## config.mk

```make
export PLATFORM = asap7
export DESIGN_NAME = tiny_riscv_load_store_unit
export DESIGN_NICKNAME = d
export VERILOG_FILES = /design/src/rtl/tiny_riscv_lsu_pkg.sv /design/src/rtl/tiny_riscv_load_align.sv /design/src/rtl/tiny_riscv_load_store_unit.sv
export SDC_FILE = /design/constraint.sdc
export NUM_CORES = 1
export LEC_CHECK = 0
export BUFFER_PORTS_ARGS = -buffer_cell BUFx4_ASAP7_75t_R
export CELL_PAD_IN_SITES_DETAIL_PLACEMENT = 0
export CELL_PAD_IN_SITES_GLOBAL_PLACEMENT = 1
export CORE_ASPECT_RATIO = 0.7
export CORE_MARGIN = 1
export CORE_UTILIZATION = 36
export CORNER = BC
export DETAILED_ROUTE_END_ITERATION = 12
export HOLD_SLACK_MARGIN = 8.0
export PLACE_DENSITY = 0.85
export SYNTH_ARGS = -nofsm -noshare
export SYNTH_HDL_FRONTEND = slang
export SYNTH_HIERARCHICAL = 1
export SYNTH_MINIMUM_KEEP_SIZE = 0
export SYNTH_SLANG_ARGS = --single-unit
```

## constraint.sdc

```tcl
# times in ps, capacitances in fF
create_clock -name i_Clk -period 210 [get_ports i_Clk]
set_input_delay 0 -clock i_Clk [delete_from_list [all_inputs] [get_ports i_Clk]]
set_output_delay 0 -clock i_Clk [all_outputs]
set_load 0.5 [all_outputs]
```

## src/rtl/tiny_riscv_lsu_pkg.sv

```systemverilog
// Shared types and constants for the tiny-riscv load/store unit.
package tiny_riscv_lsu_pkg;

  localparam int unsigned XLEN     = 32;
  localparam int unsigned F3_BITS  = 3;
  localparam int unsigned OFF_BITS = 2;
  localparam int unsigned LANES    = XLEN / 8;

  // RV32I load/store funct3 encodings
  localparam logic [F3_BITS-1:0] F3_B  = 3'b000;
  localparam logic [F3_BITS-1:0] F3_H  = 3'b001;
  localparam logic [F3_BITS-1:0] F3_W  = 3'b010;
  localparam logic [F3_BITS-1:0] F3_BU = 3'b100;
  localparam logic [F3_BITS-1:0] F3_HU = 3'b101;

  typedef enum logic [2:0] {
    ST_IDLE,
    ST_READ,
    ST_CAPTURE,
    ST_WRITE,
    ST_RESP
  } lsu_state_t;

  // Fields of an accepted request still needed after the accept cycle
  typedef struct packed {
    logic [F3_BITS-1:0]  funct3;
    logic [OFF_BITS-1:0] offset;
  } lsu_req_t;

  // Misalignment, unknown funct3, or an unsigned-width store
  function automatic logic lsu_req_illegal(input logic                is_store,
                                           input logic [F3_BITS-1:0]  funct3,
                                           input logic [OFF_BITS-1:0] offset);
    logic bad;
    bad = 1'b0;
    case (funct3)
      F3_B, F3_BU: bad = 1'b0;
      F3_H, F3_HU: bad = offset[0];
      F3_W:        bad = (offset != 2'b00);
      default:     bad = 1'b1;
    endcase
    return bad || (is_store && funct3[2]);
  endfunction

endpackage

```

## src/rtl/tiny_riscv_load_align.sv

```systemverilog
// Extracts and sign/zero-extends a load result from a memory word.
//   word     : raw 32-bit memory word
//   offset   : byte offset addr[1:0] of the load
//   funct3   : RV32I load width/signedness
//   result_c : extended load value (0 for unsupported funct3)
module tiny_riscv_load_align
  import tiny_riscv_lsu_pkg::*;
(
  input  logic [XLEN-1:0]     word,
  input  logic [OFF_BITS-1:0] offset,
  input  logic [F3_BITS-1:0]  funct3,
  output logic [XLEN-1:0]     result_c
);

  logic [7:0]  byte_sel;
  logic [15:0] half_sel;

  always_comb begin
    byte_sel = word[{offset, 3'b000} +: 8];
    half_sel = offset[1] ? word[31:16] : word[15:0];
    result_c = '0;
    case (funct3)
      F3_B:    result_c = {{24{byte_sel[7]}}, byte_sel};
      F3_BU:   result_c = {24'd0, byte_sel};
      F3_H:    result_c = {{16{half_sel[15]}}, half_sel};
      F3_HU:   result_c = {16'd0, half_sel};
      F3_W:    result_c = word;
      default: result_c = '0;
    endcase
  end

endmodule

```

## src/rtl/tiny_riscv_load_store_unit.sv

```systemverilog
// Data-memory initiator for the tiny-riscv core: one load/store at a time,
// registered memory strobes, aligned and extended load data.
//   i_Clk, i_Reset            : clock, synchronous active-high reset
//   i_req_*                   : core request (valid, store flag, funct3, addr, rs2)
//   o_req_ready               : high only while idle
//   o_resp_*                  : one-cycle response pulse with data / error
//   o_mem_addr                : word-aligned byte address to memory
//   o_read_strobe             : one-cycle read enable, data returns next cycle
//   o_mem_write_data/_mask    : lane-replicated store data and byte enables
//   i_mem_data                : memory read word
// Response arrives 1 cycle after accept for errors, 2 for stores, 3 for loads.
module tiny_riscv_load_store_unit
  import tiny_riscv_lsu_pkg::*;
(
  input  logic              i_Clk,
  input  logic              i_Reset,
  input  logic              i_req_valid,
  input  logic              i_req_is_store,
  input  logic [F3_BITS-1:0] i_req_funct3,
  input  logic [XLEN-1:0]   i_req_addr,
  input  logic [XLEN-1:0]   i_req_store_data,
  output logic              o_req_ready,
  output logic              o_resp_valid,
  output logic [XLEN-1:0]   o_resp_load_data,
  output logic              o_resp_error,
  output logic [XLEN-1:0]   o_mem_addr,
  output logic              o_read_strobe,
  output logic [XLEN-1:0]   o_mem_write_data,
  output logic [LANES-1:0]  o_mem_write_mask,
  input  logic [XLEN-1:0]   i_mem_data
);

  lsu_state_t       state;
  lsu_req_t         req_q;
  logic             illegal_c;
  logic [XLEN-1:0]  store_data_c;
  logic [LANES-1:0] store_mask_c;
  logic [XLEN-1:0]  load_result_c;

  tiny_riscv_load_align u_align (
    .word     (i_mem_data),
    .offset   (req_q.offset),
    .funct3   (req_q.funct3),
    .result_c (load_result_c)
  );

  // Request legality and store lane fan-out, evaluated on the incoming request
  always_comb begin
    illegal_c    = lsu_req_illegal(i_req_is_store, i_req_funct3, i_req_addr[1:0]);
    store_data_c = i_req_store_data;
    store_mask_c = 4'b1111;
    case (i_req_funct3[1:0])
      2'b00: begin
        store_data_c = {4{i_req_store_data[7:0]}};
        store_mask_c = 4'b0001 << i_req_addr[1:0];
      end
      2'b01: begin
        store_data_c = {2{i_req_store_data[15:0]}};
        store_mask_c = i_req_addr[1] ? 4'b1100 : 4'b0011;
      end
      default: ;
    endcase
  end

  // Request sequencer; every output is a register updated alongside state
  always_ff @(posedge i_Clk) begin
    if (i_Reset) begin
      state            <= ST_IDLE;
      req_q            <= '0;
      o_req_ready      <= 1'b1;
      o_resp_valid     <= 1'b0;
      o_resp_error     <= 1'b0;
      o_resp_load_data <= '0;
      o_mem_addr       <= '0;
      o_mem_write_data <= '0;
      o_read_strobe    <= 1'b0;
      o_mem_write_mask <= '0;
    end else begin
      case (state)
        ST_IDLE: begin
          if (i_req_valid && o_req_ready) begin
            req_q       <= '{funct3: i_req_funct3, offset: i_req_addr[1:0]};
            o_req_ready <= 1'b0;
            if (illegal_c) begin
              // Errors skip the memory entirely
              state            <= ST_RESP;
              o_resp_valid     <= 1'b1;
              o_resp_error     <= 1'b1;
              o_resp_load_data <= '0;
            end else if (i_req_is_store) begin
              state            <= ST_WRITE;
              o_mem_addr       <= {i_req_addr[31:2], 2'b00};
              o_mem_write_data <= store_data_c;
              o_mem_write_mask <= store_mask_c;
            end else begin
              state         <= ST_READ;
              o_mem_addr    <= {i_req_addr[31:2], 2'b00};
              o_read_strobe <= 1'b1;
            end
          end
        end
        ST_READ: begin
          o_read_strobe <= 1'b0;
          state         <= ST_CAPTURE;
        end
        ST_CAPTURE: begin
          // Memory word is valid this cycle, one cycle after the strobe
          o_resp_load_data <= load_result_c;
          o_resp_valid     <= 1'b1;
          o_resp_error     <= 1'b0;
          state            <= ST_RESP;
        end
        ST_WRITE: begin
          o_mem_write_mask <= '0;
          o_resp_load_data <= '0;
          o_resp_valid     <= 1'b1;
          o_resp_error     <= 1'b0;
          state            <= ST_RESP;
        end
        ST_RESP: begin
          o_resp_valid <= 1'b0;
          o_resp_error <= 1'b0;
          o_req_ready  <= 1'b1;
          state        <= ST_IDLE;
        end
        default: begin
          o_read_strobe    <= 1'b0;
          o_mem_write_mask <= '0;
          o_resp_valid     <= 1'b0;
          o_resp_error     <= 1'b0;
          o_req_ready      <= 1'b1;
          state            <= ST_IDLE;
        end
      endcase
    end
  end

endmodule

```

[After elaboration in Yosys (flattened, before gate mapping)]
Index checks and enable logic that the tools add are counted.
Operators by class
  equal/unequal tests: 18
  shift operators: 2
  muxes and demuxes: 27
  bitwise operators: 5
  reductions and logical operators: 23
Operator list (count)
  $pmux W32 S5: 1
  $pmux W32 S3: 1
  $mux W32: 2
  $pmux W32 S2: 1
  $shiftx A32 B6 Y8: 1
  $mux W16: 1
  $mux W4: 4
  $pmux W4 S2: 2
  $eq A3 B3 Y1 const B: 5
  $eq A3 B2 Y1 const B: 4
  $reduce_and A4 Y1: 3
  $ne A2 B2 Y1 const B: 5
  $eq A3 B1 Y1 const B: 3
  $logic_not A3 Y1: 3
  $pmux W3 S3: 1
  $reduce_and A3 Y1: 3
  $reduce_or A3 Y1: 3
  $mux W1: 6
  $mux W3: 2
  $pmux W1 S2: 3
  $pmux W1 S3: 2
  $reduce_or A2 Y1: 3
  $not A1 Y1: 5
  $reduce_and A2 Y1: 2
  8 further kinds: 9
Storage, ports and cells
  flip-flop bits (word level): 110
  input port bits: 103

[Longest topological paths before layout]
Gate-level depths: netlist of run 1.
  depth in word-level cells: 7
  depth in mapped cells: 10
  gate-level depth less buffers: 8

[By module]
The synthesis of run 1 kept the hierarchy.
By module, submodules not included
  tiny_riscv_load_store_unit: times used 1, cells an instance 591, area an instance 73.439 um2, seq. area each 32.076 um2
  tiny_riscv_load_align: times used 1, cells an instance 96, area an instance 10.964 um2, seq. area each 0.000 um2

[Worst setup path before layout of run 1]
Ideal clock, no wire load.
  path kind: reg-to-reg
  from: register req_q[2] (netlist name)
  to: register o_resp_load_data[0]
  arrival time: 195.2 ps
  data required time: 198.4 ps
  slack: 3.1 ps
  stages on the path, launching flop included: 9
  path buffers: 0
  clock period less this slack: 206.9 ps
  cells stage by stage: DFFHQNx1 -> INVx1 -> NOR2x1 -> AND2x2 -> AO21x1 -> AO222x2 -> NAND2x1 -> OA21x2 -> NOR2x1
On the way
  cells in the longest elaborated chain, start to end: 3
  elaborated cells between the ends (all ways): 7
  classes of those cells: eq/ne: 4; mux: 2; reduce/logical: 1
RTL lines
  start, declared: RTL line tiny_riscv_load_store_unit.sv:34  | lsu_req_t req_q;
  start signal, assigned: RTL line tiny_riscv_load_store_unit.sv:82  | req_q <= '{funct3: i_req_funct3, offset: i_req_addr[1:0]};
  $eq A3 B2 Y1, or another cell as far along: RTL line tiny_riscv_load_align.sv:22  | case (funct3)
  $pmux W32 S5 *: RTL line tiny_riscv_load_align.sv:22
  named net load_result_c[0]: RTL line tiny_riscv_load_store_unit.sv:38  | logic [XLEN-1:0] load_result_c;
  $pmux W32 S3 *: RTL line tiny_riscv_load_store_unit.sv:79  | case (state)
  end signal, assigned: RTL line tiny_riscv_load_store_unit.sv:108  | o_resp_load_data <= load_result_c;
  end, declared: RTL line tiny_riscv_load_store_unit.sv:24  | output logic [XLEN-1:0] o_resp_load_data,
The timed path passes the listed nets; every way through them passes the cells marked *.
A chain may end at the register's enable or synchronous reset.

[Final worst setup path of run 1]
  from: register state[0]
  to: register o_mem_addr[15]
On the way
  cells in the longest elaborated chain, start to end: 2
RTL lines
  start, declared: RTL line tiny_riscv_load_store_unit.sv:33  | lsu_state_t state;
  start signal, assigned: RTL line tiny_riscv_load_store_unit.sv:68  | state <= ST_IDLE;
  start signal, assigned: RTL line tiny_riscv_load_store_unit.sv:86  | state <= ST_RESP;
  start signal, assigned: RTL line tiny_riscv_load_store_unit.sv:91  | state <= ST_WRITE;
  $logic_not A3 Y1: RTL line tiny_riscv_load_store_unit.sv:79
  $reduce_and A3 Y1 (no source line)
  end signal, assigned: RTL line tiny_riscv_load_store_unit.sv:92  | o_mem_addr <= {i_req_addr[31:2], 2'b00};
  end signal, assigned: RTL line tiny_riscv_load_store_unit.sv:97  | o_mem_addr <= {i_req_addr[31:2], 2'b00};
  end, declared: RTL line tiny_riscv_load_store_unit.sv:26  | output logic [XLEN-1:0] o_mem_addr,
No other way between the ends.

==> run summary, run 1 <==
The run finished with clean final reports. The final period utilization was 0.975. The run gives 3 as the number of H-tree branching levels. The chip width is 20.3 um, and the via count is 8024. The part of the total power dissipated in sequential elements was 0.421; the total count of hold-check failures in the final report was 0.

The register bit count reported by yosys was 110. The run gives 4 as the count of TritonRoute iterations in the first routing pass. The start-to-end type of the worst setup path was register to register. The internal power of the cells totals 0.00146 W. For this run, the number of Yosys warnings is 33. The die covers 301 um^2. The post-synthesis sequential area ratio was 0.380. The count of standard-cell rows is 47, and the area of the core is 232 um^2. The minimum clock period came out at 205 ps. For the cell area after placement, the log shows 105 um^2. The tools report the critical path data arrival time as 249 ps. In this run the worst setup path begins at state[0].

The worst hold path begins at i_req_store_data[6]. The tree is rooted in a BUFx4_ASAP7_75t_R. The tools report the total routing resource utilization after global routing as 0.0946. The layout has 1186 filler cells. 0 antenna diodes ended up in the layout. The run gives 0.364 as the initial core utilization.

The wire length of the first global-routing pass was 3640 um; the average cell area after synthesis was 0.123 um^2. Combinational share of power: 0.334. The worst setup slack after placement was 2.15 ps.

The setup check on the worst reg-to-reg path leaves a slack of 5 ps. Input and output buffers added on the ports amount to 204. The worst min-delay path class is primary input to register. The proportion of register bits with asynchronous set or reset after synthesis is 0, and the maximum VDD drop is 0.00726 V. For the reported net switching power, the log shows 0.000597 W.

The post-CTS setup repair buffer count is 0, and the proportion of total power due to net switching is 0.290. Dividing the detail-routed via count by the number of cells gives 6.62. The number of instances on the worst hold path is 5, and the pin count of the biggest net entering global routing is 44. Ranked by total cell area, the synthesized netlist is headed by DFFHQNx1_ASAP7_75t_R (38%), OA211x2_ASAP7_75t_R (12%), NAND2x1_ASAP7_75t_R (7.0%).

The depth of the worst register-to-register path works out to 7. Summing every instance area after synthesis gives 84.4 um^2. The netlist uses 35 different library cells.

The tools report the startpoint of the lowest-slack register-to-register path as state[0]. Setup violations remaining at the end of the flow were counted as 0. The fraction of layout instances using a drive strength above 1 is 0.599.

Synthesis produced 687 cells. The setup slack of the critical path after layout is 5.19 ps, and the standby leakage power is 84.0 nW. The logs give 110 for the count of clock tree sinks and 0 for the number of DRC violations after detailed routing. For the worst setup path, the data required time is 254 ps.

The endpoint with the worst hold slack is o_mem_write_data[6]. In the post-synthesis netlist, the cell with the most instances is INVx1_ASAP7_75t_R. TritonCTS built the clock tree.

The number of global-route vias before repair is 7292. Timing would allow up to 4880 MHz. The finished layout cell area is 125 um^2, and the area occupied by multi-input gates is 41.9 um^2. The completed layout was analyzed and its total power is 0.00206 W. The core utilization of the finished layout came out at 0.541. Max-cap violations in this run came to 0.

The critical register-to-register path endpoint is o_mem_addr[15]. The floorplan step set the die height to 14.8 um. At the pin with the least slew margin, the transition time is 92.3 ps. The clock share of power is 0.245, and the register area is 32.1 um^2. The congestion estimate from routability-driven global placement came to 0.595. For the worst-skew pair, the clock arrives at the later sink with an insertion delay of 52 ps.

The number of antenna-violating nets in the routed design was 0. The clock arrives with 4.65 ps of skew. The commonest cells after synthesis are INVx1_ASAP7_75t_R (119), DFFHQNx1_ASAP7_75t_R (110), OA211x2_ASAP7_75t_R (87). Global routing finished with a remaining overflow of 0. The tools report the worst-case clock buffer depth as 2.

Proportion of netlist area held by the largest area contributor: 0.380. The tools report the startpoint class of the critical path as a register. 207 I/O pins were placed. The initial detailed-routing violation count is 247.

Once detailed placement completed, the half-perimeter wirelength came to 1600 um. The dominant register cell in the synthesized netlist is DFFHQNx1_ASAP7_75t_R. The number of nets at the end of the flow came out at 1218. Clock tree synthesis inserted a total of 9 buffers. The max-slew violation count is 0, and the area added between synthesis and finish is 48.4%. The final routed wire length divided by cell count was 2.04 um.

After detailed routing, the total wire length is 2480 um. The clock-pin slew of the registers on the worst-case setup and hold paths is 26 ps. For this design the ratio of total power to cell area is 16400 nW/um^2.

The worst setup path is captured at a register. The biggest area contributor in the post-synthesis netlist is DFFHQNx1_ASAP7_75t_R. The tools report the relative max-transition margin as 0.712. The maximum fanout along the worst path is 43.
-- worst max-delay path, cell delays in order (launching register included) --
cell	delay [ps]
DFFHQNx1_ASAP7_75t_R	51
NAND3x2_ASAP7_75t_R	13
OR3x1_ASAP7_75t_R	29
OR2x2_ASAP7_75t_R	22
BUFx10_ASAP7_75t_R	22
NAND2x1_ASAP7_75t_R	14
OA211x2_ASAP7_75t_R	21
BUFx2_ASAP7_75t_R	14
-- power groups by stage --
stage | logic [W] | clock network (W) | registers [W]
after floorplan | 0.000413 | 0 | 0.000895
after global placement | 0.000569 | 0 | 0.000898
after detailed placement | 0.000568 | 0 | 0.000898
after CTS | 0.000659 | 0.000514 | 0.000866
after global routing | 0.000713 | 0.000534 | 0.000869
final | 0.000687 | 0.000505 | 0.000867
-- cells by family (layout without fill, tap and decap cells) --
group / count (synthesis) / count (layout) / synth area share
other cells: 1 / 2 / 0.000518
buf+inv: 174 / 604 / 0.125
compound gates: 241 / 242 / 0.321
simple gates: 161 / 161 / 0.173
flops: 110 / 110 / 0.380
-- cell usage in the layout (no fill, tap or decap), types with 4 or more instances in the layout --
master / instances
AO222x2_ASAP7_75t_R: 12
BUFx4_ASAP7_75t_R: 213
NOR2x1_ASAP7_75t_R: 39
AO22x1_ASAP7_75t_R: 17
AND2x2_ASAP7_75t_R: 33
NAND2x1_ASAP7_75t_R: 68
AO221x1_ASAP7_75t_R: 9
BUFx6f_ASAP7_75t_R: 5
INVx1_ASAP7_75t_R: 119
DFFHQNx1_ASAP7_75t_R: 110
OAI22x1_ASAP7_75t_R: 4
AO21x1_ASAP7_75t_R: 64
OA211x2_ASAP7_75t_R: 87
BUFx3_ASAP7_75t_R: 16
BUFx2_ASAP7_75t_R: 242
OR2x2_ASAP7_75t_R: 6
OA21x2_ASAP7_75t_R: 39
-- per-layer routing --
| metal | wire (um) | vias to the layer above | track usage |
|---|---|---|---|
| M7 | 0 | - | 0 |
| M6 | 0 | 0 | 0 |
| M5 | 121 | 0 | 0.0304 |
| M4 | 288 | 137 | 0.0340 |
| M3 | 1040 | 600 | 0.161 |
| M2 | 1030 | 4113 | 0.240 |
| M1 | - | 3174 | - |
-- through the flow --
step                      std cells  hold WS [ps]  TNS [ps]
after floorplan                 688          10.6         0
after global placement          955          24.3         0
after detailed placement        955          25.9         0
after CTS                      1167         -3.31         0
after global routing           1213          8.04    -0.528
final                          1213          9.70         0
-- flip-flops by register name, indices dropped and copies added, names as in the netlist --
register,cells
req_q,5
o_mem_write_mask,4
o_resp_load_data,32
o_mem_write_data,32
o_read_strobe,1
state,3
o_resp_valid,1
o_resp_error,1
o_mem_addr,30
o_req_ready,1
-- what timing repair did --
action,CTS,global route
hold endpoints to repair,92,39
setup endpoints to repair,0,20
resized for setup,0,4
hold buffers,197,45
-- how the worst max path moves through the flow --
stage,slack [ps],to
finish,5,o_mem_addr[15]
global route,-0.5,o_mem_addr[17]
CTS,4,o_resp_load_data[6]
detailed placement,2,o_resp_load_data[24]
global placement,4,o_resp_load_data[25]
floorplan,3,o_resp_load_data[0]
-- area by class of cell --
| cell class | instances | share of cell area |
|---|---|---|
| Tap cell | 94 | 0.0219 |
| Multi-Input combinational cell | 403 | 0.334 |
| Tie cell | 2 | 0.000698 |
| Sequential cell | 110 | 0.256 |
| Clock buffer | 11 | 0.0127 |
| Clock inverter | 4 | 0.00512 |
| Timing Repair Buffer | 469 | 0.327 |
| Inverter | 120 | 0.0425 |
Power figures use the tool's default switching activity.
==> inputs of run 2 (changes only) <==
CELL_PAD_IN_SITES_DETAIL_PLACEMENT = 1   (was 0)
CELL_PAD_IN_SITES_GLOBAL_PLACEMENT = 2   (was 1)
CORE_UTILIZATION = 29   (was 36)
==> run summary, run 2 (synthesized netlist as in run 1, its figures left out) <==
STA classifies the critical path startpoint as a register. The depth of the worst register-to-register path is 9, and the total count of hold-check failures in the final report is 0. The largest registers in the layout are o_mem_write_data (32), o_resp_load_data (32), o_mem_addr (30). Setup violations remaining at the end of the flow were counted as 0. The clock network latency to the later pin of the worst-skew pair was 52 ps; the total power per unit cell area was 16600 nW/um^2. The total global routing overflow came out at 0. The worst hold path terminates at o_resp_load_data[3]. The non-filler instance count after layout came out at 1252. For the count of clock tree sinks, the log shows 110. The routed design has 2850 um of wire. The setup check on the worst reg-to-reg path leaves a slack of 4 ps. The tools report the global-route track usage on M2 as 0.217. The cell total after placement was 969. The area added between synthesis and finish was 51.6%. The start-to-end type of the worst setup path was register to register. The endpoint kind of the worst setup timing path is a register. The minimum clock period works out to 206 ps. TritonCTS built the clock tree. Entering global routing, the biggest net connects 36 pins. IR analysis of the VDD net gives a maximum drop of 0.00581 V. The chip width came out at 22.4 um. In this run the remaining antenna-violating nets after routing total 0. The net count of the finished layout is 1246. In this run the tool buffered the top-level ports with 204 buffer cells.

In this run the clock root is driven by a BUFx4_ASAP7_75t_R. The clock passes through at most 2 buffers. Dividing the detail-routed via count by the number of cells gives 6.66.

The endpoint identified for the worst register-to-register timing path is o_resp_load_data[4]. The logs give 364 um^2 for the area of the die and 1250 um for the M3 routed wirelength. Final period utilization: 0.981.

The relative max-transition margin is 0.595. The max-cap violation count is 0, and the initial detailed-routing violation count is 150. The logs give 4 for the count of TritonRoute iterations in the first routing pass and 4.01 ps for the setup slack of the critical path after layout. The setup clock skew after layout was 4.41 ps; the count of standard-cell rows was 52. The clock-pin slew of the registers on the worst-case setup and hold paths came out at 25 ps. Critical path data arrival time: 254 ps. The run finished with clean final reports. The global-route layer with the greatest usage is M2. The worst setup slack after placement came out at 3.86 ps. The run gives 0 as the max-slew violation count. The startpoint identified for the worst hold timing path is i_mem_data[3]. For the total routing resource utilization after global routing, the log shows 0.0891.

The tools report the startpoint of the lowest-slack register-to-register path as req_q[3]. Routability-driven placement finished with a final weighted congestion of 0.567. For the M4 capacity usage during global routing, the log shows 0.0340. After floorplanning, the core was sized to cover 286 um^2. The number of instances on the worst hold path is 6. The fraction of layout instances using a drive strength above 1 was 0.610; the transition at the pin with the smallest max-transition slack was 129 ps.

The number of global-route vias before repair was 7770; the standby leakage power was 86.0 nW. The final routed wire length divided by cell count came out at 2.27 um. The wire-length estimate of the detail-placed layout is 1820 um. The length of routed M4 wiring was 275 um; the total clock buffers created by CTS was 9.

The tools report the fraction of M3 tracks used by global routing as 0.159. The logs give 3 for the number of H-tree branching levels and 4850 MHz for the top achievable clock speed. 0 antenna diodes ended up in the layout. The worst min-delay path class is primary input to register. In the final routing, the length of wire on M2 measures 1190 um. The first global-routing pass estimated 4130 um of wire.

In the layout the commonest cells are BUFx2_ASAP7_75t_R (267), BUFx4_ASAP7_75t_R (213), INVx1_ASAP7_75t_R (118). The die outline height was 16.3 um; the core utilization of the finished layout was 0.448. The most common library cell in the layout ignoring fill and taps is BUFx2_ASAP7_75t_R. The maximum fanout along the worst path was 22. The number of DRC violations after detailed routing came out at 0. The logs give 0.295 for the initial core utilization and 207 for the I/O pin total.

The run gives 258 ps as the data required time at the worst endpoint. Via count: 8339.
[run 2: cell type report]
cell class,instances,area (um^2)
clock buffers,12,1.87
clock inverters,4,0.598
fillers,1959,158
repair buffers,498,43.2
flip-flops and latches,110,32.1
multi-input cells,402,41.8
tie cells,2,0.0875
well taps,104,3.03
inverters,120,5.34
[run 2: through the flow]
stage | area [um^2] | hold slack (ps) | setup TNS (ps) | power (W)
after floorplan | 84.4 | 10.6 | 0 | 0.00131
after global placement | 106 | 26.9 | 0 | 0.00148
after detailed placement | 106 | 26.2 | 0 | 0.00148
after CTS | 123 | -5.34 | 0 | 0.00210
after global routing | 128 | 7.90 | -0.527 | 0.00218
final | 128 | 9.81 | 0 | 0.00212
[run 2: how the worst max path moves through the flow]
stage / depth (start not counted) / to / start
final: 9 / o_resp_load_data[4] / req_q[3]
after global routing: 9 / o_resp_load_data[0] / req_q[3]
after CTS: 10 / o_resp_load_data[9] / req_q[1]
after detailed placement: 10 / o_resp_load_data[9] / req_q[1]
after global placement: 10 / o_resp_load_data[9] / req_q[1]
after floorplan: 8 / o_resp_load_data[0] / req_q[2]
[run 2: repair_timing]
action | 4_1_cts | 5_1_grt
setup buffers | 0 | 1
hold buffers | 200 | 66
resized for setup | 0 | 1
hold endpoints to repair | 95 | 52
setup endpoints to repair | 0 | 21
[run 2: where the power goes]
part	switching, W	internal [W]	total [W]	leakage [nW]
clock network	0.000294	0.000251	0.000545	1.94
registers	0.0000235	0.000844	0.000868	18.0
logic	0.000293	0.000411	0.000705	66.0
[run 2: routing by layer]
layer	share of wire	up-vias
M1	-	3228
M2	0.42	4464
M3	0.44	512
M4	0.097	135
M5	0.045	0
M6	0	0
M7	0	-
[run 2: critical path, cell delays in order (launching register included)]
cell,delay (ps)
DFFHQNx1_ASAP7_75t_R,40
INVx1_ASAP7_75t_R,10
BUFx6f_ASAP7_75t_R,18
AND2x2_ASAP7_75t_R,20
AO21x1_ASAP7_75t_R,27
AO222x2_ASAP7_75t_R,36
NAND2x1_ASAP7_75t_R,10
BUFx2_ASAP7_75t_R,15
OA21x2_ASAP7_75t_R,16
NOR2x1_ASAP7_75t_R,7
==> inputs of run 3 (changes only) <==
CORE_UTILIZATION = 28   (was 29)
SYNTH_HIERARCHICAL = default   (was 1)
SYNTH_MINIMUM_KEEP_SIZE = default   (was 0)
==> run summary, run 3 <==
The proportion of register bits with asynchronous set or reset after synthesis is 0. The cell that appears most often on the critical path is AO21x1_ASAP7_75t_R. On the final layout, the worst clock skew is 4.25 ps. Clock share of power: 0.283. The library cells used most frequently in the layout, excluding fill and tap cells, are BUFx2_ASAP7_75t_R (279), BUFx4_ASAP7_75t_R (213), INVx1_ASAP7_75t_R (115). Detailed placement ended at an HPWL of 1750 um. VDD sags by at most 0.00571 V. The synthesis warning total is 1. In this run the worst setup path terminates at o_resp_load_data[30].

First element of the critical path: req_q[1]. Number of different library cells in the post-synthesis netlist: 29. The total routing resource utilization after global routing was 0.0892; the average cell area after synthesis was 0.124 um^2.

The detail route stage leaves a number of antenna-violating nets equal to 0. The register area is 32.1 um^2. The longest individual stage delay on the worst path was 48 ps. Hold is met by 9.16 ps.

The total of fill cells in the finished design was 1817. The endpoint identified for the worst register-to-register timing path is o_resp_load_data[30]. The number of global-route vias before repair was 7269. The area of the core is 264 um^2. The cell count after synthesis came out at 607.

The number of antenna diodes in the final layout is 0. For the number of DRC violations after detailed routing, the log shows 0. The tools report the post-synthesis sequential area ratio as 0.426.

The commonest cells after synthesis are INVx1_ASAP7_75t_R (117), DFFHQNx1_ASAP7_75t_R (110), AO21x1_ASAP7_75t_R (82). Setup repair after global routing left no endpoint under its margin. The clock-pin slew of the registers on the worst-case setup and hold paths is 25 ps, and the via count normalized by instance count is 6.61.

The tools report the relative max-transition margin as 0.759. The logs give 75.3 um^2 for the area of the mapped netlist and 0.285 for the initial core utilization. The multi-input combinational cells in the finished layout cover a total of 34.6 um^2. The proportion of netlist area held by the largest area contributor was 0.426; the reported net switching power was 0.000577 W. Based on the critical path, the design can be clocked at up to 4890 MHz. The run gives 0 as the max-slew violation count. The library cell used most frequently in the layout, excluding fill and tap cells, is BUFx2_ASAP7_75t_R.

Clock tree synthesis inserted a total of 9 buffers. The final layout contains routed wiring with a total length of 2750 um. The fraction of layout instances using a drive strength above 1 came out at 0.622. The die outline height was 15.7 um. STA classifies the critical path startpoint as a register.

Count of clock tree sinks: 110. The run finished with clean final reports. The analysis attributes to cell leakage a power of 81.9 nW.

The run gives 0.312 as the combinational share of power. The proportion of total power due to net switching is 0.269, and the transition at the pin with the smallest max-transition slack is 77.0 ps. The endpoint kind of the worst setup timing path was a register.

In this run the power density over the cells is 17600 nW/um^2. For the number of nets at the end of the flow, the log shows 1189. Once the clock tree was built, the setup fixing pass inserted 0 buffers. The logs give 5 ps for the flop-to-flop setup slack and 35 for the pin count of the biggest net entering global routing. The number of cells on the worst reg-to-reg path is 7. Input and output buffers added on the ports amount to 204. The floorplan step defined a die boundary enclosing 340 um^2. The tools report the part of the total power dissipated in sequential elements as 0.405. TritonCTS built the clock tree. In this run the critical register-to-register path is launched from req_q[1]. STA puts the critical path data required time at 265 ps.

Detailed routing inserted a total of 7868 vias. The total global routing overflow was 0; the global placer's final weighted congestion was 0.571. Cell taking the most area after synthesis: DFFHQNx1_ASAP7_75t_R.

The worst min-delay path class is primary input to register. Minimum clock period: 205 ps. The number of H-tree branching levels is 3. The final period utilization was 0.974; the count of TritonRoute iterations in the first routing pass was 4. INVx1_ASAP7_75t_R is the most common cell in the netlist.

Traced cell by cell, the critical path runs through BUFx3 -> AND2x2 -> AO21x1 -> OA211x2 -> AO21x1 -> BUFx2 -> AO32x1. 207 I/O pins were placed. In this run the horizontal extent of the chip is 21.6 um. The clock reaches the later pin of the worst-skew pair after 53 ps. For the number of endpoints failing setup at the final stage, the log shows 0. Buffer cell driving the clock tree root: BUFx4_ASAP7_75t_R.

The area growth from synthesis to layout is 61.8%. In the synthesized netlist the dominant register cell turns out to be DFFHQNx1_ASAP7_75t_R. In this run, the number of DRC markers left after iteration 0 of detailed routing was 150. Setup total negative slack on the finished layout was measured at 0 ps. The count of standard-cell rows came out at 50.

Ranked by total cell area, the synthesized netlist is headed by DFFHQNx1_ASAP7_75t_R (43%), OA211x2_ASAP7_75t_R (11%), AO21x1_ASAP7_75t_R (9.5%). The worst-case clock buffer depth came out at 2. After synthesis the netlist holds a flip-flop and latch count of 110. The start-to-end type of the worst setup path is register to register. On the critical path, the stage with the largest delay is an instance of DFFHQNx1_ASAP7_75t_R. The final routed wire length divided by cell count was 2.31 um.

The total count of hold-check failures in the final report was 0; the critical path data arrival time was 259 ps. Of all nets on the critical path, the largest fanout is 16. Max-cap violation count: 0. The cell-internal power came out at 0.00156 W. The largest registers in the layout are o_mem_write_data (32), o_resp_load_data (32), o_mem_addr (30).

The first global-routing pass estimated 3800 um of wire.
-- run 3: logic make-up after synthesis --
group	Yosys count	synth area share
compound gates	227	0.331
flops	110	0.426
fa+ha+maj	1	0.00174
simple gates	106	0.126
buf+inv	162	0.115
other cells	1	0.000581
-- run 3: critical path, delay by kind of cell (launching register included) --
kind                   cells  cell delay, ps
and+or+nand+nor            1              15
AOI/OAI and AO/OA          4             106
buffers and inverters      2              35
DFF                        1              48
-- run 3: metal layers --
layer | routed length [um] | global-route usage | up-vias
M2 | 1060 | 0.205 | 4146
M1 | - | - | 3063
M5 | 150 | 0.0341 | 2
M6 | 0 | 0 | 2
M7 | 0 | 0 | -
M3 | 1220 | 0.157 | 501
M4 | 315 | 0.0446 | 154
-- run 3: per-stage QoR --
stage	setup WS (ps)	std cells	power (W)	utilization	instance area, um^2
after global placement	14.0	897	0.00140	0.374	98.6
after global routing	1.04	1191	0.00220	0.462	122
final	5.47	1191	0.00214	0.462	122
after floorplan	0.514	608	0.00122	-	75.4
after detailed placement	12.7	897	0.00140	0.374	98.6
after CTS	5.38	1096	0.00209	0.435	115
-- run 3: what timing repair did --
item                                    CTS  global route
hold buffers                            183            95
resized for setup                         0             1
hold endpoints to repair                109            74
endpoints found under the setup margin    0             1
-- run 3: how the worst min path moves through the flow --
stage | from | slack [ps] | to | cells after the start
after floorplan | i_Reset | -4 | o_resp_valid | 1
after global placement | i_Reset | 20 | o_resp_valid | 2
after detailed placement | i_Reset | 20 | o_resp_valid | 2
after CTS | i_mem_data[31] | -16 | o_resp_load_data[31] | 3
after global routing | i_mem_data[31] | 8 | o_resp_load_data[31] | 5
final | i_req_valid | 9 | state[0] | 5
-- run 3: power by group through the flow --
stage | Combinational (W) | Sequential (W) | Clock (W)
finish | 0.000668 | 0.000866 | 0.000605
global route | 0.000695 | 0.000868 | 0.000633
CTS | 0.000611 | 0.000865 | 0.000612
detailed placement | 0.000507 | 0.000898 | 0
global placement | 0.000507 | 0.000897 | 0
floorplan | 0.000325 | 0.000896 | 0
-- run 3: area by class of cell --
type / instances / share of cell area
timing repair buffer: 512 / 0.362
multi-input combinational: 334 / 0.284
sequential: 110 / 0.263
inverter: 117 / 0.0422
tap: 100 / 0.0239
clock buffer: 14 / 0.0191
clock inverter: 2 / 0.00550
tie: 2 / 0.000718
